**src/rtl/tdm_pkg.sv**
```systemverilog
// Shared definitions for the TDM channel mux/demux pair: channel count, slot width,
// alignment FSM encoding and the slot-to-channel decode.
package tdm_pkg;

  localparam int NUM_CH = 4;
  localparam int SLOT_W = 2;

  typedef logic [SLOT_W-1:0] slot_t;

  typedef enum logic {
    HUNT   = 1'b0,
    LOCKED = 1'b1
  } state_t;

  // One-hot channel select for a slot number
  function automatic logic [NUM_CH-1:0] ch_onehot(input slot_t s);
    logic [NUM_CH-1:0] one_v;
    one_v = {{(NUM_CH-1){1'b0}}, 1'b1};
    return one_v << s;
  endfunction

endpackage

```
**src/rtl/tdm_demux_1to4_if.sv**
```systemverilog
// Bundle of the TDM receive stream and the four demultiplexed channel outputs.
// master drives the link side, slave is the demultiplexer.
interface tdm_demux_1to4_if #(
  parameter int W = 8
);

  logic [W-1:0] din;
  logic         din_valid;
  logic         frame_sync;
  logic [W-1:0] out0;
  logic [W-1:0] out1;
  logic [W-1:0] out2;
  logic [W-1:0] out3;
  logic [3:0]   out_valid;
  logic         frame_done;
  logic         locked;
  logic         sync_err;

  modport master (
    output din, din_valid, frame_sync,
    input  out0, out1, out2, out3, out_valid, frame_done, locked, sync_err
  );

  modport slave (
    input  din, din_valid, frame_sync,
    output out0, out1, out2, out3, out_valid, frame_done, locked, sync_err
  );

endinterface

```
**src/rtl/tdm_slot_counter.sv**
```systemverilog
// Wrapping 2-bit TDM slot counter, shared by the transmit sequencer and receive demux.
// Priority: clr, then load1, then inc.
module tdm_slot_counter
  import tdm_pkg::*;
(
  input  logic  clk,
  input  logic  rst,
  input  logic  clr,
  input  logic  load1,
  input  logic  inc,
  output slot_t slot,
  output logic  is_last
);

  slot_t slot_r;

  // Slot register; 3 -> 0 wrap comes from the natural 2-bit rollover
  always_ff @(posedge clk) begin
    if (rst) begin
      slot_r <= 2'd0;
    end else if (clr) begin
      slot_r <= 2'd0;
    end else if (load1) begin
      slot_r <= 2'd1;
    end else if (inc) begin
      slot_r <= slot_r + 2'd1;
    end else begin
      slot_r <= slot_r;
    end
  end

  assign slot    = slot_r;
  assign is_last = (slot_r == 2'd3);

endmodule

```
**src/rtl/tdm_demux_1to4.sv**
```systemverilog
// 1:4 TDM demultiplexer: steers each slot word to a registered channel output and
// tracks frame alignment with a HUNT/LOCKED FSM, flagging sync faults.
module tdm_demux_1to4
  import tdm_pkg::*;
#(
  parameter int W           = 8,
  parameter bit STRICT_SYNC = 1'b1
) (
  input logic             clk,
  input logic             rst,
  tdm_demux_1to4_if.slave bus
);

  state_t              state_r;
  state_t              next_state_s;
  slot_t               slot_s;
  logic                is_last_s;
  logic                clr_s;
  logic                load1_s;
  logic                inc_s;
  logic                wr_en_s;
  slot_t               wr_ch_s;
  logic [NUM_CH-1:0]   wr_onehot_s;
  logic                err_s;
  logic                done_s;
  logic [W-1:0]        out_r [NUM_CH];
  logic [NUM_CH-1:0]   out_valid_r;
  logic                frame_done_r;
  logic                sync_err_r;

  tdm_slot_counter u_slot (
    .clk     (clk),
    .rst     (rst),
    .clr     (clr_s),
    .load1   (load1_s),
    .inc     (inc_s),
    .slot    (slot_s),
    .is_last (is_last_s)
  );

  // Alignment FSM state register
  always_ff @(posedge clk) begin
    if (rst) begin
      state_r <= HUNT;
    end else begin
      state_r <= next_state_s;
    end
  end

  // Next-state, slot control and write decode; a sync word always lands in channel 0
  always_comb begin
    next_state_s = state_r;
    clr_s        = 1'b0;
    load1_s      = 1'b0;
    inc_s        = 1'b0;
    wr_en_s      = 1'b0;
    wr_ch_s      = slot_s;
    err_s        = 1'b0;
    done_s       = 1'b0;
    case (state_r)
      HUNT: begin
        if (bus.din_valid && bus.frame_sync) begin
          wr_en_s      = 1'b1;
          wr_ch_s      = 2'd0;
          load1_s      = 1'b1;
          next_state_s = LOCKED;
        end else begin
          next_state_s = HUNT;
        end
      end
      LOCKED: begin
        if (!bus.din_valid) begin
          next_state_s = LOCKED;
        end else if (bus.frame_sync) begin
          // Early sync abandons the partial frame and realigns on this word
          wr_en_s = 1'b1;
          wr_ch_s = 2'd0;
          load1_s = 1'b1;
          err_s   = (slot_s != 2'd0);
        end else if (slot_s == 2'd0) begin
          if (STRICT_SYNC == 1'b1) begin
            err_s        = 1'b1;
            clr_s        = 1'b1;
            next_state_s = HUNT;
          end else begin
            wr_en_s = 1'b1;
            inc_s   = 1'b1;
          end
        end else begin
          wr_en_s = 1'b1;
          inc_s   = 1'b1;
          done_s  = is_last_s;
        end
      end
      default: begin
        next_state_s = HUNT;
        clr_s        = 1'b1;
      end
    endcase
  end

  assign wr_onehot_s = wr_en_s ? ch_onehot(wr_ch_s) : {NUM_CH{1'b0}};

  // Channel holding registers; unwritten channels keep stale data
  always_ff @(posedge clk) begin
    if (rst) begin
      for (int k = 0; k < NUM_CH; k++) begin
        out_r[k] <= {W{1'b0}};
      end
    end else begin
      for (int k = 0; k < NUM_CH; k++) begin
        if (wr_onehot_s[k]) begin
          out_r[k] <= bus.din;
        end else begin
          out_r[k] <= out_r[k];
        end
      end
    end
  end

  // One-cycle strobe and pulse registers
  always_ff @(posedge clk) begin
    if (rst) begin
      out_valid_r  <= {NUM_CH{1'b0}};
      frame_done_r <= 1'b0;
      sync_err_r   <= 1'b0;
    end else begin
      out_valid_r  <= wr_onehot_s;
      frame_done_r <= done_s;
      sync_err_r   <= err_s;
    end
  end

  assign bus.out0       = out_r[0];
  assign bus.out1       = out_r[1];
  assign bus.out2       = out_r[2];
  assign bus.out3       = out_r[3];
  assign bus.out_valid  = out_valid_r;
  assign bus.frame_done = frame_done_r;
  assign bus.sync_err   = sync_err_r;
  assign bus.locked     = (state_r == LOCKED);

endmodule

```
**src/flat_wrapper.sv**
```systemverilog
// flat-port wrapper written by rule: the top's interface ports become plain ports
module tdm_demux_1to4_flat import tdm_pkg::*;
#(
  parameter int W           = 8,
  parameter bit STRICT_SYNC = 1'b1
)
  (clk, rst, bus_din, bus_din_valid, bus_frame_sync, bus_out0, bus_out1, bus_out2, bus_out3, bus_out_valid, bus_frame_done, bus_locked, bus_sync_err);
  tdm_demux_1to4_if #(.W(W)) bus_i ();
  input logic clk;
  input logic rst;
  input wire logic [$bits(bus_i.din)-1:0] bus_din;
  input wire logic [$bits(bus_i.din_valid)-1:0] bus_din_valid;
  input wire logic [$bits(bus_i.frame_sync)-1:0] bus_frame_sync;
  output wire logic [$bits(bus_i.out0)-1:0] bus_out0;
  output wire logic [$bits(bus_i.out1)-1:0] bus_out1;
  output wire logic [$bits(bus_i.out2)-1:0] bus_out2;
  output wire logic [$bits(bus_i.out3)-1:0] bus_out3;
  output wire logic [$bits(bus_i.out_valid)-1:0] bus_out_valid;
  output wire logic [$bits(bus_i.frame_done)-1:0] bus_frame_done;
  output wire logic [$bits(bus_i.locked)-1:0] bus_locked;
  output wire logic [$bits(bus_i.sync_err)-1:0] bus_sync_err;
  assign bus_i.din = bus_din;
  assign bus_i.din_valid = bus_din_valid;
  assign bus_i.frame_sync = bus_frame_sync;
  assign bus_out0 = bus_i.out0;
  assign bus_out1 = bus_i.out1;
  assign bus_out2 = bus_i.out2;
  assign bus_out3 = bus_i.out3;
  assign bus_out_valid = bus_i.out_valid;
  assign bus_frame_done = bus_i.frame_done;
  assign bus_locked = bus_i.locked;
  assign bus_sync_err = bus_i.sync_err;
  tdm_demux_1to4 #(.W(W), .STRICT_SYNC(STRICT_SYNC)) u_core (.clk(clk), .rst(rst), .bus(bus_i));
endmodule
```
**config.mk**
```make
export PLATFORM = ihp-sg13g2
export DESIGN_NAME = tdm_demux_1to4_flat
export DESIGN_NICKNAME = d
export VERILOG_FILES = /design/src/rtl/tdm_pkg.sv /design/src/rtl/tdm_demux_1to4_if.sv /design/src/rtl/tdm_slot_counter.sv /design/src/rtl/tdm_demux_1to4.sv /design/src/flat_wrapper.sv
export SDC_FILE = /design/constraint.sdc
export NUM_CORES = 1
export LEC_CHECK = 0
export BUFFER_PORTS_ARGS = -buffer_cell sg13g2_buf_4
export CAP_MARGIN = 20
export CORE_MARGIN = 20
export CORE_UTILIZATION = 47
export CTS_CLUSTER_DIAMETER = 200
export DETAILED_ROUTE_END_ITERATION = 7
export PLACE_DENSITY = 0.73
export SLEW_MARGIN = 20
export SYNTH_ARGS = -nofsm -noshare
export SYNTH_HDL_FRONTEND = slang
export SYNTH_SLANG_ARGS = --single-unit
```
**constraint.sdc**
```tcl
create_clock -name clk -period 1 [get_ports clk]
set_input_delay 0.2 -clock clk [delete_from_list [all_inputs] [get_ports clk]]
set_output_delay 0.2 -clock clk [all_outputs]
set_load 0.05 [all_outputs]
```
# [Yosys cells after proc, flatten, opt, wreduce, memory -nomap -nowiden]
# Memory sizes are Yosys's and may differ from the RTL's.
# Cells that the tools add are included.
[word_totals] mem_bits_rw=32 output_inout_bits=39 register_bits=9 n_memories=1 inputBits=12
[op_classes] n_shift=1 eq_ne=1 n_bitwise=10 n_addsub=1 mux=59 n_reduce_logical=8
[mem_list] name="u_core.out_r" words=4 word_bits=8 read_ports=4 rd_clocked_by_memory_dff=0 wr=4 line_no="tdm_demux_1to4.sv:26" rtl="logic [W-1:0] out_r [NUM_CH];"
[ops] cell="$mux W8" n=8
[ops] cell="$mux W1" n=43
[ops] cell="$or A1 B1 Y1" n=8
[ops] cell="$mux W2" n=3
[ops] cell="$pmux W1 S2" n=3
[ops] cell="$reduce_or A3 Y1" n=2
[ops] cell="$reduce_or A5 Y1" n=1
[ops] cell="$mux W4" n=1
[ops] cell="$pmux W2 S2" n=1
[ops] cell="$reduce_bool A2 Y1" n=2
[ops] cell="$shl A1 B2 Y4 const A" n=1
[ops] cell="$add A2 B1 Y2 const B" n=1
[ops] cell="$eq A2 B2 Y1 const B" n=1
[ops] cell="$logic_not A2 Y1" n=1
[ops] cell="$not A1 Y1" n=2
[ops] cell="$reduce_or A2 Y1" n=1
[ops] cell="$logic_and A1 B1 Y1" n=1

# [Longest topological paths before layout]
# Gate-level depths: netlist (run 1).
[depth] depth_word=11 depth_mapped=6 ltp_nobuf=3

# [Modules after synthesis]
# A second synthesis (run 1) with hierarchy kept.
[hier_totals] hier_cells=194 hier_area_um2=3451.0
[modules_own_cells] module="tdm_demux_1to4" seq_area_each_um2=1910.6 area_per_inst_um2=3260.5 cells_each=184 instances=1
[modules_own_cells] module="tdm_slot_counter" seq_area_each_um2=98.0 area_per_inst_um2=190.5 cells_each=10 instances=1

# [Least setup slack after synthesis (run 1)]
# OpenSTA, ideal clock, no wires.
[synth_path] path_kind="reg2reg" from="register u_core.state_r, in the netlist u_core.bus.locked" to="memory u_core.out_r[1][0]" path_slack_ns=-0.031 path_stages_with_launch=5 period_less_slack_ns=1.031 required_ns=0.871 arrival_ns=0.902 path_cell_list="dfrbpq_1 -> nand3b_1 -> buf_4 -> nor3_2 -> o21ai_1"
[synth_lines] element="start, declared" line_no="tdm_demux_1to4.sv:14" rtl="state_t state_r;"
[synth_lines] element="start signal, assigned" line_no="tdm_demux_1to4.sv:46" rtl="state_r <= next_state_s;"
[synth_lines] element="end, declared" line_no="tdm_demux_1to4.sv:26"

==> impl_metrics.xml, run 1 <==
<?xml version="1.0" encoding="UTF-8"?>
<metrics>
  <group name="outcome">
    <metric name="run_status" unit="">finished clean</metric>
  </group>
  <group name="worst_setup_path">
    <metric name="timing.rr.start" unit="">u_core.bus.locked</metric>
    <metric name="worst-endpoint-required" unit="ps">1100</metric>
    <metric name="timing.setup.critical_path_class" unit="">reg2reg</metric>
    <metric name="crit_path_end_kind" unit="">flop</metric>
    <metric name="timing.critical_path.fanout_max" unit="">8</metric>
    <metric name="worst-endpoint-arrival" unit="ps">1000</metric>
    <metric name="setup.worst_path.start" unit="">u_core.bus.locked</metric>
    <metric name="reg2reg_slack" unit="ps">100</metric>
    <metric name="worst_setup_path_start_kind" unit="">flop</metric>
  </group>
  <group name="timing">
    <metric name="fmax" unit="GHz">1.11</metric>
    <metric name="totalNegativeSetupSlack" unit="ps">0</metric>
    <metric name="slew_headroom" unit="%">93.1</metric>
    <metric name="largest_clock_skew_in_the_final_design" unit="ps">4.91</metric>
    <metric name="tightest_slew" unit="ps">172</metric>
    <metric name="min_period" unit="ps">898</metric>
    <metric name="final_max_slew_viol_count" unit="">0</metric>
    <metric name="unrepaired_setup_endpoints_after_global_routing" unit="">no</metric>
    <metric name="fanout_violations" unit="">0</metric>
    <metric name="report.final.setup_viol" unit="">0</metric>
    <metric name="hold_viol" unit="">0</metric>
    <metric name="final_min_period_over_clock_period" unit="%">89.8</metric>
  </group>
  <group name="cells_and_area">
    <metric name="fillerInstances" unit="">356</metric>
    <metric name="drive_gt1_share" unit="%">23.5</metric>
    <metric name="antenna-diode-count" unit="">0</metric>
    <metric name="design_area" unit="um^2">4720</metric>
    <metric name="post-route-util" unit="%">69.9</metric>
    <metric name="final_nets" unit="">317</metric>
    <metric name="flow.area_growth_from_synthesis" unit="%">37.9</metric>
  </group>
  <group name="drt">
    <metric name="drt_first_pass_iters" unit="">4</metric>
    <metric name="finalWirelength" unit="um">6700</metric>
    <metric name="via_count" unit="">1564</metric>
    <metric name="drtIter0Drc" unit="">65</metric>
    <metric name="wire_per_inst" unit="um">21.6</metric>
    <metric name="post_detailed_route_count_of_antenna_violating_nets" unit="">0</metric>
    <metric name="drc_markers" unit="">0</metric>
    <metric name="detail_route.vias_per_cell" unit="">5.05</metric>
  </group>
  <group name="yosys">
    <metric name="ys_top_cells_by_area" unit="">sg13g2_dfrbpq_1, sg13g2_o21ai_1, sg13g2_or4_1</metric>
    <metric name="post_synthesis_instance_total" unit="">192</metric>
    <metric name="yosysTopAreaCellShare" unit="%">58.7</metric>
    <metric name="ys.warnings.count" unit="">1</metric>
    <metric name="mappedNetlistArea" unit="um^2">3420</metric>
    <metric name="synth-seq-cells" unit="">41</metric>
    <metric name="synthDistinctLibCells" unit="">21</metric>
    <metric name="synth_area_per_cell" unit="um^2">17.8</metric>
    <metric name="ys_seq_area_share" unit="%">58.7</metric>
    <metric name="synth_top_cell_by_area" unit="">sg13g2_dfrbpq_1</metric>
  </group>
  <group name="floorplanning">
    <metric name="floorplan.die.height" unit="um">125</metric>
    <metric name="die_width" unit="um">125</metric>
    <metric name="initial_core_util" unit="%">50.7</metric>
    <metric name="nWellTaps" unit="">0</metric>
    <metric name="design.die.area" unit="um^2">15700</metric>
    <metric name="floorplan.io_pins" unit="">51</metric>
    <metric name="fp-row-count" unit="">21</metric>
    <metric name="placeable_core_region" unit="um^2">6740</metric>
  </group>
  <group name="global_route">
    <metric name="use_metal4" unit="%">0</metric>
    <metric name="grt_overflow_total" unit="">0</metric>
    <metric name="grt-busiest-layer" unit="">Metal2</metric>
    <metric name="first_global_vias" unit="">1717</metric>
    <metric name="number_of_antenna_violations_at_the_first_check_in_global_routing" unit="">0</metric>
    <metric name="grt_pass1_wl" unit="um">10700</metric>
    <metric name="groute.usage.overall" unit="%">6.28</metric>
    <metric name="pin_count_of_the_biggest_net_entering_global_routing" unit="">9</metric>
    <metric name="groute.layer.metal3.usage" unit="%">9.74</metric>
    <metric name="metal2_track_demand_over_resource_in_global_routing" unit="%">16.2</metric>
  </group>
  <group name="pwr">
    <metric name="power.ir.vdd_worst" unit="uV">6200</metric>
    <metric name="fin_total_pwr" unit="mW">3.18</metric>
    <metric name="power_leakage" unit="nW">150</metric>
    <metric name="cellPowerDensity" unit="nW/um^2">673</metric>
  </group>
  <group name="clock_network">
    <metric name="cts_htree_levels" unit="">3</metric>
    <metric name="worstSkewPairLatency" unit="ps">220</metric>
    <metric name="buffer_cell_driving_the_clock_tree_root" unit="">sg13g2_buf_4</metric>
    <metric name="max-clock-path-buffers" unit="">2</metric>
    <metric name="cts_tree" unit="">done</metric>
    <metric name="cts-buffers-inserted" unit="">9</metric>
    <metric name="cts_sinks" unit="">41</metric>
    <metric name="clkSlewWorstSetupHoldPaths" unit="ps">40</metric>
  </group>
  <group name="place">
    <metric name="hpwlAfterDp" unit="um">5300</metric>
    <metric name="gp_congestion" unit="">0.497</metric>
    <metric name="placedInstanceArea" unit="um^2">4510</metric>
    <metric name="port_buffers" unit="">50</metric>
  </group>
  <group name="worst_hold_path">
    <metric name="timing.hold.worst.start" unit="">bus_din[0]</metric>
    <metric name="worst_min_path_class" unit="">in2reg</metric>
  </group>
  <group name="flow_run">
    <metric name="maxCapViolCount" unit="">0</metric>
  </group>
</metrics>
-- sequential cells by signal, summed over array words and instances, names as in the netlist --
name	flops
u_core.out_r	32
u_core.bus.out_valid	4
u_core.u_slot.slot	2
u_core.bus.frame_done	1
u_core.bus.locked	1
u_core.bus.sync_err	1
-- report_power, final --
part,switching (mW),internal (mW)
Combinational,0.128,0.0805
Sequential,0.00789,2.24
Clock,0.368,0.351
-- per-stage QoR --
stage          hold slack, ps  setup slack (ps)  cells
6_report                  153               102    310
3_3_place_gp              290              35.1    289
2_1_floorplan             301              78.2    232
5_1_grt                   129              23.3    310
3_5_place_dp              296              17.1    289
4_1_cts                   140              70.4    305
-- path summary, 6_finish.rpt --
check / end / cells past startpoint
max: u_core.out_r[2][1] / 6
min: u_core.out_r[0][0] / 3
max reg2reg: u_core.out_r[2][1] / 6
min reg2reg: u_core.out_r[0][1] / 2
-- cell families (layout without fill, tap and decap cells) --
group,count (synthesis),after routing,synth area share [%]
XOR/XNOR,1,1,0.424
other,1,41,0.212
AND/OR/NAND/NOR,75,75,22.2
flip-flops,41,41,58.7
AO/OA/AOI/OAI,47,47,12.6
buffers and inverters,27,105,5.89
-- area by class of cell --
type	count	area (um^2)	share of cell area, %
flip-flops and latches	41	2010	42.6
tie cells	41	298	6.31
clock inverters	7	38.1	0.808
inverters	13	70.8	1.50
repair buffers	76	967	20.5
clock buffers	9	131	2.77
multi-input cells	123	1200	25.5
-- critical path: stages (launching register included) --
cell	delay, ps
sg13g2_dfrbpq_2	200
sg13g2_nand3b_1	110
sg13g2_buf_4	110
sg13g2_buf_4	90
sg13g2_buf_4	100
sg13g2_o21ai_1	100
sg13g2_o21ai_1	60
-- cell usage after synthesis, drive strengths merged --
cell type / count
nor2b: 8
or3: 1
inv: 13
or2: 2
nand3b: 3
and2: 1
dfrbpq: 41
o21ai: 34
a21oi: 12
nor3: 5
nor2: 2
xnor2: 1
buf: 14
tiehi: 1
or4: 16
nand2b: 18
a21o: 1
nand2: 19
-- layer usage --
| metal | wire (um) | vias up |
|---|---|---|
| Metal1 | - | 873 |
| Metal2 | 3690 | 679 |
| Metal3 | 2930 | 12 |
| Metal4 | 79 | 0 |
| Metal5 | 0 | - |
-- cells in the final DEF, fill, tap and decap left out --
master            n
sg13g2_buf_4     65
sg13g2_or2_1      2
sg13g2_nor2_1     2
sg13g2_o21ai_1   34
sg13g2_and2_1     1
sg13g2_a21oi_1   12
sg13g2_dfrbpq_1  40
sg13g2_nand2_1   19
sg13g2_buf_1     15
sg13g2_xnor2_1    1
sg13g2_dfrbpq_2   1
sg13g2_tiehi     41
sg13g2_inv_1     20
sg13g2_nor3_1     3
sg13g2_nor3_2     2
sg13g2_or4_1     16
sg13g2_or3_1      1
sg13g2_buf_2      5
sg13g2_nand2b_1  18
sg13g2_a21o_1     1
sg13g2_nor2b_1    8
sg13g2_nand3b_1   3
-- what timing repair did --
| action | CTS | global route |
|---|---|---|
| setup buffers | 0 | 5 |
| resized for setup | 0 | 0 |
| hold buffers | 0 | 0 |
| setup endpoints to repair | 0 | 3 |
Power figures use the tool's default switching activity.
==> inputs of run 2 (changes only) <==
Settings changed: ABC_AREA from default to 1.
==> run 2 against run 1 <==
Compared with the run above:
- count of clock-buffer cells in the layout is the same
- final cell count is 0.65% lower
- core utilization is 1.1 points lower
- maximum frequency is 3.0% lower
- largest power group unchanged
- highest routed layer unchanged
==> impl_metrics.xml, run 2 <==
<?xml version="1.0" encoding="UTF-8"?>
<metrics>
  <group name="worst_setup_path">
    <metric name="critical_path.cell_chain" unit="">inv_1 &gt; a21oi_1 &gt; nand2_2 &gt; buf_1 &gt; nand3_1 &gt; nand2_1</metric>
    <metric name="rr_endpoint" unit="">u_core.out_r[3][7]</metric>
    <metric name="max_stage_delay" unit="ps">250</metric>
    <metric name="cp_delay_by_family_top" unit="">flip-flops</metric>
    <metric name="worst-endpoint-arrival" unit="ps">1040</metric>
    <metric name="reg2reg_slack" unit="ps">70</metric>
    <metric name="timing.rr.start" unit="">u_core.u_slot.slot[0]</metric>
    <metric name="timing.critical_path.fanout_max" unit="">8</metric>
    <metric name="worst-endpoint-required" unit="ps">1110</metric>
    <metric name="crit_slowest_cell" unit="">sg13g2_dfrbpq_1</metric>
    <metric name="timing.setup.critical_path_class" unit="">reg2reg</metric>
    <metric name="crit_path_end_kind" unit="">flop</metric>
    <metric name="critical_path.n_buffers_inverters" unit="">2</metric>
    <metric name="worst_setup_path_start_kind" unit="">flop</metric>
    <metric name="ff2ff_path_depth" unit="">6</metric>
  </group>
  <group name="cells_and_area">
    <metric name="antenna-diode-count" unit="">0</metric>
    <metric name="drive_gt1_share" unit="%">24.7</metric>
    <metric name="regMostFlops" unit="">u_core.out_r</metric>
    <metric name="most_frequent_standard_cell_in_the_layout_excluding_fill_and_tap_cells" unit="">sg13g2_buf_4</metric>
    <metric name="final_nets" unit="">315</metric>
    <metric name="multi_input_comb_area" unit="um^2">1100</metric>
    <metric name="flow.area_growth_from_synthesis" unit="%">38.5</metric>
    <metric name="final_cell_count_no_fill" unit="">308</metric>
    <metric name="fillerInstances" unit="">341</metric>
    <metric name="largest_register_ffs" unit="">32</metric>
    <metric name="post-route-util" unit="%">68.8</metric>
    <metric name="final-seq-area" unit="um^2">2010</metric>
    <metric name="layout.cells.most_common_list" unit="">sg13g2_buf_4, sg13g2_nand3_1, sg13g2_dfrbpq_1, sg13g2_tiehi, sg13g2_nand2_1</metric>
  </group>
  <group name="flow_run">
    <metric name="maxCapViolCount" unit="">0</metric>
  </group>
  <group name="clock_network">
    <metric name="cts_resized" unit="">0</metric>
    <metric name="cts_htree_levels" unit="">3</metric>
    <metric name="cts_sinks" unit="">41</metric>
    <metric name="max-clock-path-buffers" unit="">2</metric>
    <metric name="cts-buffers-inserted" unit="">9</metric>
    <metric name="buffer_cell_driving_the_clock_tree_root" unit="">sg13g2_buf_4</metric>
    <metric name="worstSkewPairLatency" unit="ps">230</metric>
    <metric name="clkSlewWorstSetupHoldPaths" unit="ps">50</metric>
    <metric name="cts_tree" unit="">done</metric>
  </group>
  <group name="timing">
    <metric name="largest_clock_skew_in_the_final_design" unit="ps">6.15</metric>
    <metric name="hold_slack" unit="ps">151</metric>
    <metric name="final_min_period_over_clock_period" unit="%">92.6</metric>
    <metric name="totalNegativeSetupSlack" unit="ps">0</metric>
    <metric name="tightest_slew" unit="ps">192</metric>
    <metric name="report.final.setup_viol" unit="">0</metric>
    <metric name="final_max_slew_viol_count" unit="">0</metric>
    <metric name="min_period" unit="ps">926</metric>
    <metric name="unrepaired_setup_endpoints_after_global_routing" unit="">no</metric>
    <metric name="hold_viol" unit="">0</metric>
    <metric name="fanout_violations" unit="">0</metric>
    <metric name="fmax" unit="GHz">1.08</metric>
    <metric name="slew_headroom" unit="%">92.3</metric>
  </group>
  <group name="yosys">
    <metric name="synth_most_common_cell" unit="">sg13g2_nand3_1</metric>
    <metric name="yosysTopAreaCellShare" unit="%">61.3</metric>
    <metric name="synth_top_cell_by_area" unit="">sg13g2_dfrbpq_1</metric>
    <metric name="synth_area_per_cell" unit="um^2">17.2</metric>
    <metric name="synth_common_cells" unit="">sg13g2_nand3_1, sg13g2_dfrbpq_1, sg13g2_nand2_1</metric>
    <metric name="most_instantiated_flip_flop_cell_in_the_synthesis_netlist" unit="">sg13g2_dfrbpq_1</metric>
    <metric name="ys_seq_area_share" unit="%">61.3</metric>
    <metric name="synth-seq-cells" unit="">41</metric>
    <metric name="mappedNetlistArea" unit="um^2">3280</metric>
    <metric name="ys.warnings.count" unit="">1</metric>
    <metric name="ys_top_cells_by_area" unit="">sg13g2_dfrbpq_1, sg13g2_nand3_1, sg13g2_nand2_1</metric>
    <metric name="post_synthesis_instance_total" unit="">190</metric>
    <metric name="synthDistinctLibCells" unit="">19</metric>
  </group>
  <group name="drt">
    <metric name="via_count" unit="">1532</metric>
    <metric name="finalWirelength" unit="um">6660</metric>
    <metric name="detail_route.vias_per_cell" unit="">4.97</metric>
    <metric name="wire_per_inst" unit="um">21.6</metric>
    <metric name="drt_first_pass_iters" unit="">4</metric>
    <metric name="drc_markers" unit="">0</metric>
    <metric name="drtIter0Drc" unit="">77</metric>
    <metric name="post_detailed_route_count_of_antenna_violating_nets" unit="">0</metric>
  </group>
  <group name="global_route">
    <metric name="first_global_vias" unit="">1529</metric>
    <metric name="groute.usage.overall" unit="%">6.37</metric>
    <metric name="pin_count_of_the_biggest_net_entering_global_routing" unit="">9</metric>
    <metric name="number_of_antenna_violations_at_the_first_check_in_global_routing" unit="">0</metric>
    <metric name="grt_overflow_total" unit="">0</metric>
    <metric name="grt_pass1_wl" unit="um">10400</metric>
  </group>
  <group name="pwr">
    <metric name="cellPowerDensity" unit="nW/um^2">701</metric>
    <metric name="power.ir.vdd_worst" unit="uV">5630</metric>
    <metric name="power_leakage" unit="nW">152</metric>
  </group>
  <group name="worst_hold_path">
    <metric name="worstHoldEndpoint" unit="">u_core.out_r[0][2]</metric>
    <metric name="timing.hold.worst.start" unit="">bus_din[2]</metric>
    <metric name="min_delay_path_depth" unit="">3</metric>
    <metric name="worst_min_path_class" unit="">in2reg</metric>
  </group>
  <group name="floorplanning">
    <metric name="initial_core_util" unit="%">49.7</metric>
    <metric name="design.die.area" unit="um^2">15300</metric>
    <metric name="nWellTaps" unit="">0</metric>
    <metric name="floorplan.io_pins" unit="">51</metric>
    <metric name="fp-row-count" unit="">21</metric>
    <metric name="die_width" unit="um">124</metric>
    <metric name="floorplan.die.height" unit="um">124</metric>
    <metric name="placeable_core_region" unit="um^2">6590</metric>
  </group>
  <group name="place">
    <metric name="hpwlAfterDp" unit="um">5280</metric>
    <metric name="port_buffers" unit="">50</metric>
    <metric name="gp_congestion" unit="">0.530</metric>
    <metric name="placed_instances" unit="">291</metric>
  </group>
  <group name="outcome">
    <metric name="run_status" unit="">finished clean</metric>
  </group>
</metrics>
run 2: cell type report:
cell class / count / share of cell area [%]
Clock buffer: 9 / 2.88
Clock inverter: 7 / 0.840
Inverter: 15 / 1.92
Sequential cell: 41 / 44.3
Multi-Input combinational cell: 127 / 24.2
Tie cell: 41 / 6.56
Timing Repair Buffer: 68 / 19.4
run 2: report_power, final:
part | total, mW | internal [mW] | switching (mW)
Combinational | 0.201 | 0.0672 | 0.133
Sequential | 2.25 | 2.24 | 0.0121
Clock | 0.725 | 0.351 | 0.374
Total | 3.18 | 2.66 | 0.520
run 2: worst min-delay path, cell delays in order:
cell and delay (ps):
sg13g2_buf_4 70, sg13g2_nand2_1 40, sg13g2_o21ai_1 40
run 2: metal layers:
metal,GRT usage (%),routed length [um],vias up
Metal1,-,-,851
Metal4,0.0306,206,0
Metal5,0,0,-
Metal3,9.17,2760,25
Metal2,17.3,3700,656
run 2: how the worst max path moves through the flow:
stage	endpoint	start	cells after the start	slack [ps]
5_1_grt	u_core.out_r[3][7]	u_core.u_slot.slot[0]	6	10
2_1_floorplan	u_core.out_r[3][0]	u_core.bus.locked	5	80
6_report	u_core.out_r[3][7]	u_core.u_slot.slot[0]	6	70
4_1_cts	u_core.out_r[1][7]	u_core.u_slot.slot[0]	6	80
3_3_place_gp	u_core.out_r[3][7]	bus_din_valid	7	80
3_5_place_dp	u_core.out_r[1][2]	rst	7	20
run 2: cell families after synthesis:
family | Yosys count | share of synthesized area (%)
XOR/XNOR | 1 | 0.443
flip-flops | 41 | 61.3
AND/OR/NAND/NOR | 113 | 29.5
AO/OA/AOI/OAI | 13 | 3.60
buffers and inverters | 21 | 4.98
other | 1 | 0.221
run 2: per-stage QoR:
stage | setup slack, ps | area, um^2 | total power, mW
6_report | 74.0 | 4540 | 3.18
5_1_grt | 9.74 | 4540 | 3.30
4_1_cts | 80.9 | 4510 | 3.20
3_5_place_dp | 17.3 | 4350 | 2.48
3_3_place_gp | 82.8 | 4340 | 2.48
2_1_floorplan | 75.8 | 3570 | 2.39
run 2: timing repair:
item	CTS	global route
hold buffers	0	0
endpoints found under the hold margin	0	0
setup buffers	0	1
endpoints found under the setup margin	0	2
==> inputs of run 3 (changes only) <==
Settings changed: CORE_UTILIZATION 47 to 52, PLACE_DENSITY 0.73 to 0.8.
==> run 3 against run 2 <==
Compared with the run above:
- final area is 0.48% lower
- combinational power about the same
- sequential share of layout area grew 0.21 points
- count of clock-buffer cells in the layout unchanged
- routed wire length shrank 5.8%
- via count fell by 3.3%
- global-route usage grew 0.20 points
- power rose by 0.12%
- critical path depth unchanged
- clock skew fell by 0.63 ps
- clock power grew 1%
- largest cell class unchanged
==> impl_metrics.xml, run 3 (synthesis results as in run 2) <==
<?xml version="1.0" encoding="UTF-8"?>
<metrics>
  <group name="worst_setup_path">
    <metric name="crit_path_end_kind" unit="">flop</metric>
    <metric name="worst_setup_path_start_kind" unit="">flop</metric>
    <metric name="worst-endpoint-arrival" unit="ps">1010</metric>
    <metric name="timing.setup.critical_path_class" unit="">reg2reg</metric>
    <metric name="worst-endpoint-required" unit="ps">1110</metric>
    <metric name="timing.critical_path.fanout_max" unit="">7</metric>
  </group>
  <group name="pwr">
    <metric name="power.ir.vdd_worst" unit="uV">5880</metric>
    <metric name="power_leakage" unit="nW">121</metric>
    <metric name="cellPowerDensity" unit="nW/um^2">705</metric>
  </group>
  <group name="global_route">
    <metric name="first_global_vias" unit="">1605</metric>
    <metric name="grt_pass1_wl" unit="um">9980</metric>
    <metric name="number_of_antenna_violations_at_the_first_check_in_global_routing" unit="">0</metric>
    <metric name="grt_overflow_total" unit="">0</metric>
    <metric name="groute.usage.overall" unit="%">6.58</metric>
    <metric name="pin_count_of_the_biggest_net_entering_global_routing" unit="">9</metric>
  </group>
  <group name="timing">
    <metric name="hold_viol" unit="">0</metric>
    <metric name="slew_headroom" unit="%">92.9</metric>
    <metric name="min_period" unit="ps">901</metric>
    <metric name="fanout_violations" unit="">0</metric>
    <metric name="tightest_slew" unit="ps">179</metric>
    <metric name="unrepaired_setup_endpoints_after_global_routing" unit="">no</metric>
    <metric name="totalNegativeSetupSlack" unit="ps">0</metric>
    <metric name="fmax" unit="GHz">1.11</metric>
    <metric name="final_max_slew_viol_count" unit="">0</metric>
    <metric name="final_min_period_over_clock_period" unit="%">90.1</metric>
    <metric name="largest_clock_skew_in_the_final_design" unit="ps">5.52</metric>
    <metric name="report.final.setup_viol" unit="">0</metric>
  </group>
  <group name="cells_and_area">
    <metric name="flow.area_growth_from_synthesis" unit="%">37.8</metric>
    <metric name="final_nets" unit="">310</metric>
    <metric name="drive_gt1_share" unit="%">25.7</metric>
    <metric name="most_frequent_standard_cell_in_the_layout_excluding_fill_and_tap_cells" unit="">sg13g2_buf_4</metric>
    <metric name="fillerInstances" unit="">284</metric>
    <metric name="regMostFlops" unit="">u_core.out_r</metric>
    <metric name="post-route-util" unit="%">75.4</metric>
    <metric name="layout.cells.most_common_list" unit="">sg13g2_buf_4, sg13g2_nand3_1, sg13g2_dfrbpq_1, sg13g2_tiehi, sg13g2_nand2_1</metric>
    <metric name="antenna-diode-count" unit="">0</metric>
    <metric name="largest_register_ffs" unit="">32</metric>
  </group>
  <group name="clock_network">
    <metric name="cts_resized" unit="">0</metric>
    <metric name="max-clock-path-buffers" unit="">2</metric>
    <metric name="cts_sinks" unit="">41</metric>
    <metric name="cts_tree" unit="">done</metric>
    <metric name="worstSkewPairLatency" unit="ps">230</metric>
    <metric name="clkSlewWorstSetupHoldPaths" unit="ps">40</metric>
    <metric name="buffer_cell_driving_the_clock_tree_root" unit="">sg13g2_buf_4</metric>
    <metric name="cts-buffers-inserted" unit="">9</metric>
    <metric name="hold_buffers" unit="">0</metric>
    <metric name="cts_htree_levels" unit="">3</metric>
    <metric name="postCtsSetupRepairBufs" unit="">0</metric>
  </group>
  <group name="drt">
    <metric name="drt_first_pass_iters" unit="">4</metric>
    <metric name="wire_per_inst" unit="um">20.7</metric>
    <metric name="finalWirelength" unit="um">6280</metric>
    <metric name="post_detailed_route_count_of_antenna_violating_nets" unit="">0</metric>
    <metric name="via_count" unit="">1481</metric>
    <metric name="drtIter0Drc" unit="">47</metric>
    <metric name="detail_route.vias_per_cell" unit="">4.89</metric>
    <metric name="drc_markers" unit="">0</metric>
  </group>
  <group name="floorplanning">
    <metric name="die_width" unit="um">119</metric>
    <metric name="placeable_core_region" unit="um^2">5990</metric>
    <metric name="fp-row-count" unit="">20</metric>
    <metric name="initial_core_util" unit="%">54.7</metric>
    <metric name="nWellTaps" unit="">0</metric>
    <metric name="floorplan.io_pins" unit="">51</metric>
    <metric name="floorplan.die.height" unit="um">119</metric>
    <metric name="design.die.area" unit="um^2">14300</metric>
  </group>
  <group name="place">
    <metric name="gp_congestion" unit="">0.499</metric>
    <metric name="port_buffers" unit="">50</metric>
    <metric name="hpwlAfterDp" unit="um">5050</metric>
  </group>
  <group name="flow_run">
    <metric name="maxCapViolCount" unit="">0</metric>
  </group>
  <group name="worst_hold_path">
    <metric name="worst_min_path_class" unit="">in2reg</metric>
  </group>
  <group name="outcome">
    <metric name="run_status" unit="">finished clean</metric>
  </group>
</metrics>
-- run 3: final timing paths --
check	endpoint	startpoint	depth (start not counted)	slack (ps)
worst max-delay path	u_core.out_r[3][6]	u_core.bus.locked	6	100
worst min-delay path	u_core.bus.out_valid[2]	rst	2	140
worst max register to register	u_core.out_r[3][6]	u_core.bus.locked	6	100
worst min register to register	u_core.out_r[2][6]	u_core.out_r[2][6]	2	300
-- run 3: layer usage --
metal	share of wire (%)	GRT usage, %	wire length (um)	vias up
Metal5	0	0	0	-
Metal2	57	17.5	3590	636
Metal3	42	9.79	2650	6
Metal4	0.54	0	34	0
Metal1	-	-	-	839
-- run 3: area by class of cell --
class | count | area [um^2] | area share (%)
tie | 41 | 298 | 6.59
inverter | 15 | 87.1 | 1.93
clock buffer | 9 | 131 | 2.89
sequential | 41 | 2010 | 44.5
clock inverter | 7 | 38.1 | 0.844
multi-input combinational | 127 | 1100 | 24.3
timing repair buffer | 63 | 856 | 19.0
-- run 3: power by group --
| part | switching, mW | total [mW] | internal, mW |
|---|---|---|---|
| logic | 0.131 | 0.199 | 0.0683 |
| registers | 0.0108 | 2.25 | 2.24 |
| clock network | 0.381 | 0.732 | 0.351 |
| total | 0.523 | 3.18 | 2.66 |
-- run 3: critical path, stage by stage (launching register included) --
cell and delay, ps:
sg13g2_dfrbpq_1 240, sg13g2_nand2_2 120, sg13g2_nor2_2 110, sg13g2_nand2_2 100, sg13g2_buf_4 120, sg13g2_nand3_1 40, sg13g2_nand2_1 50
-- run 3: stage by stage --
step                      hold WS (ps)  instances  setup slack (ps)  instance area, um^2  total power, mW
after floorplan                    271        230              75.8                 3570             2.39
after global placement             287        287              75.1                 4350             2.48
after detailed placement           290        287              64.4                 4350             2.48
after CTS                          132        303              93.0                 4520             3.20
after global routing               123        303              1.47                 4520             3.30
final                              138        303              99.0                 4520             3.18
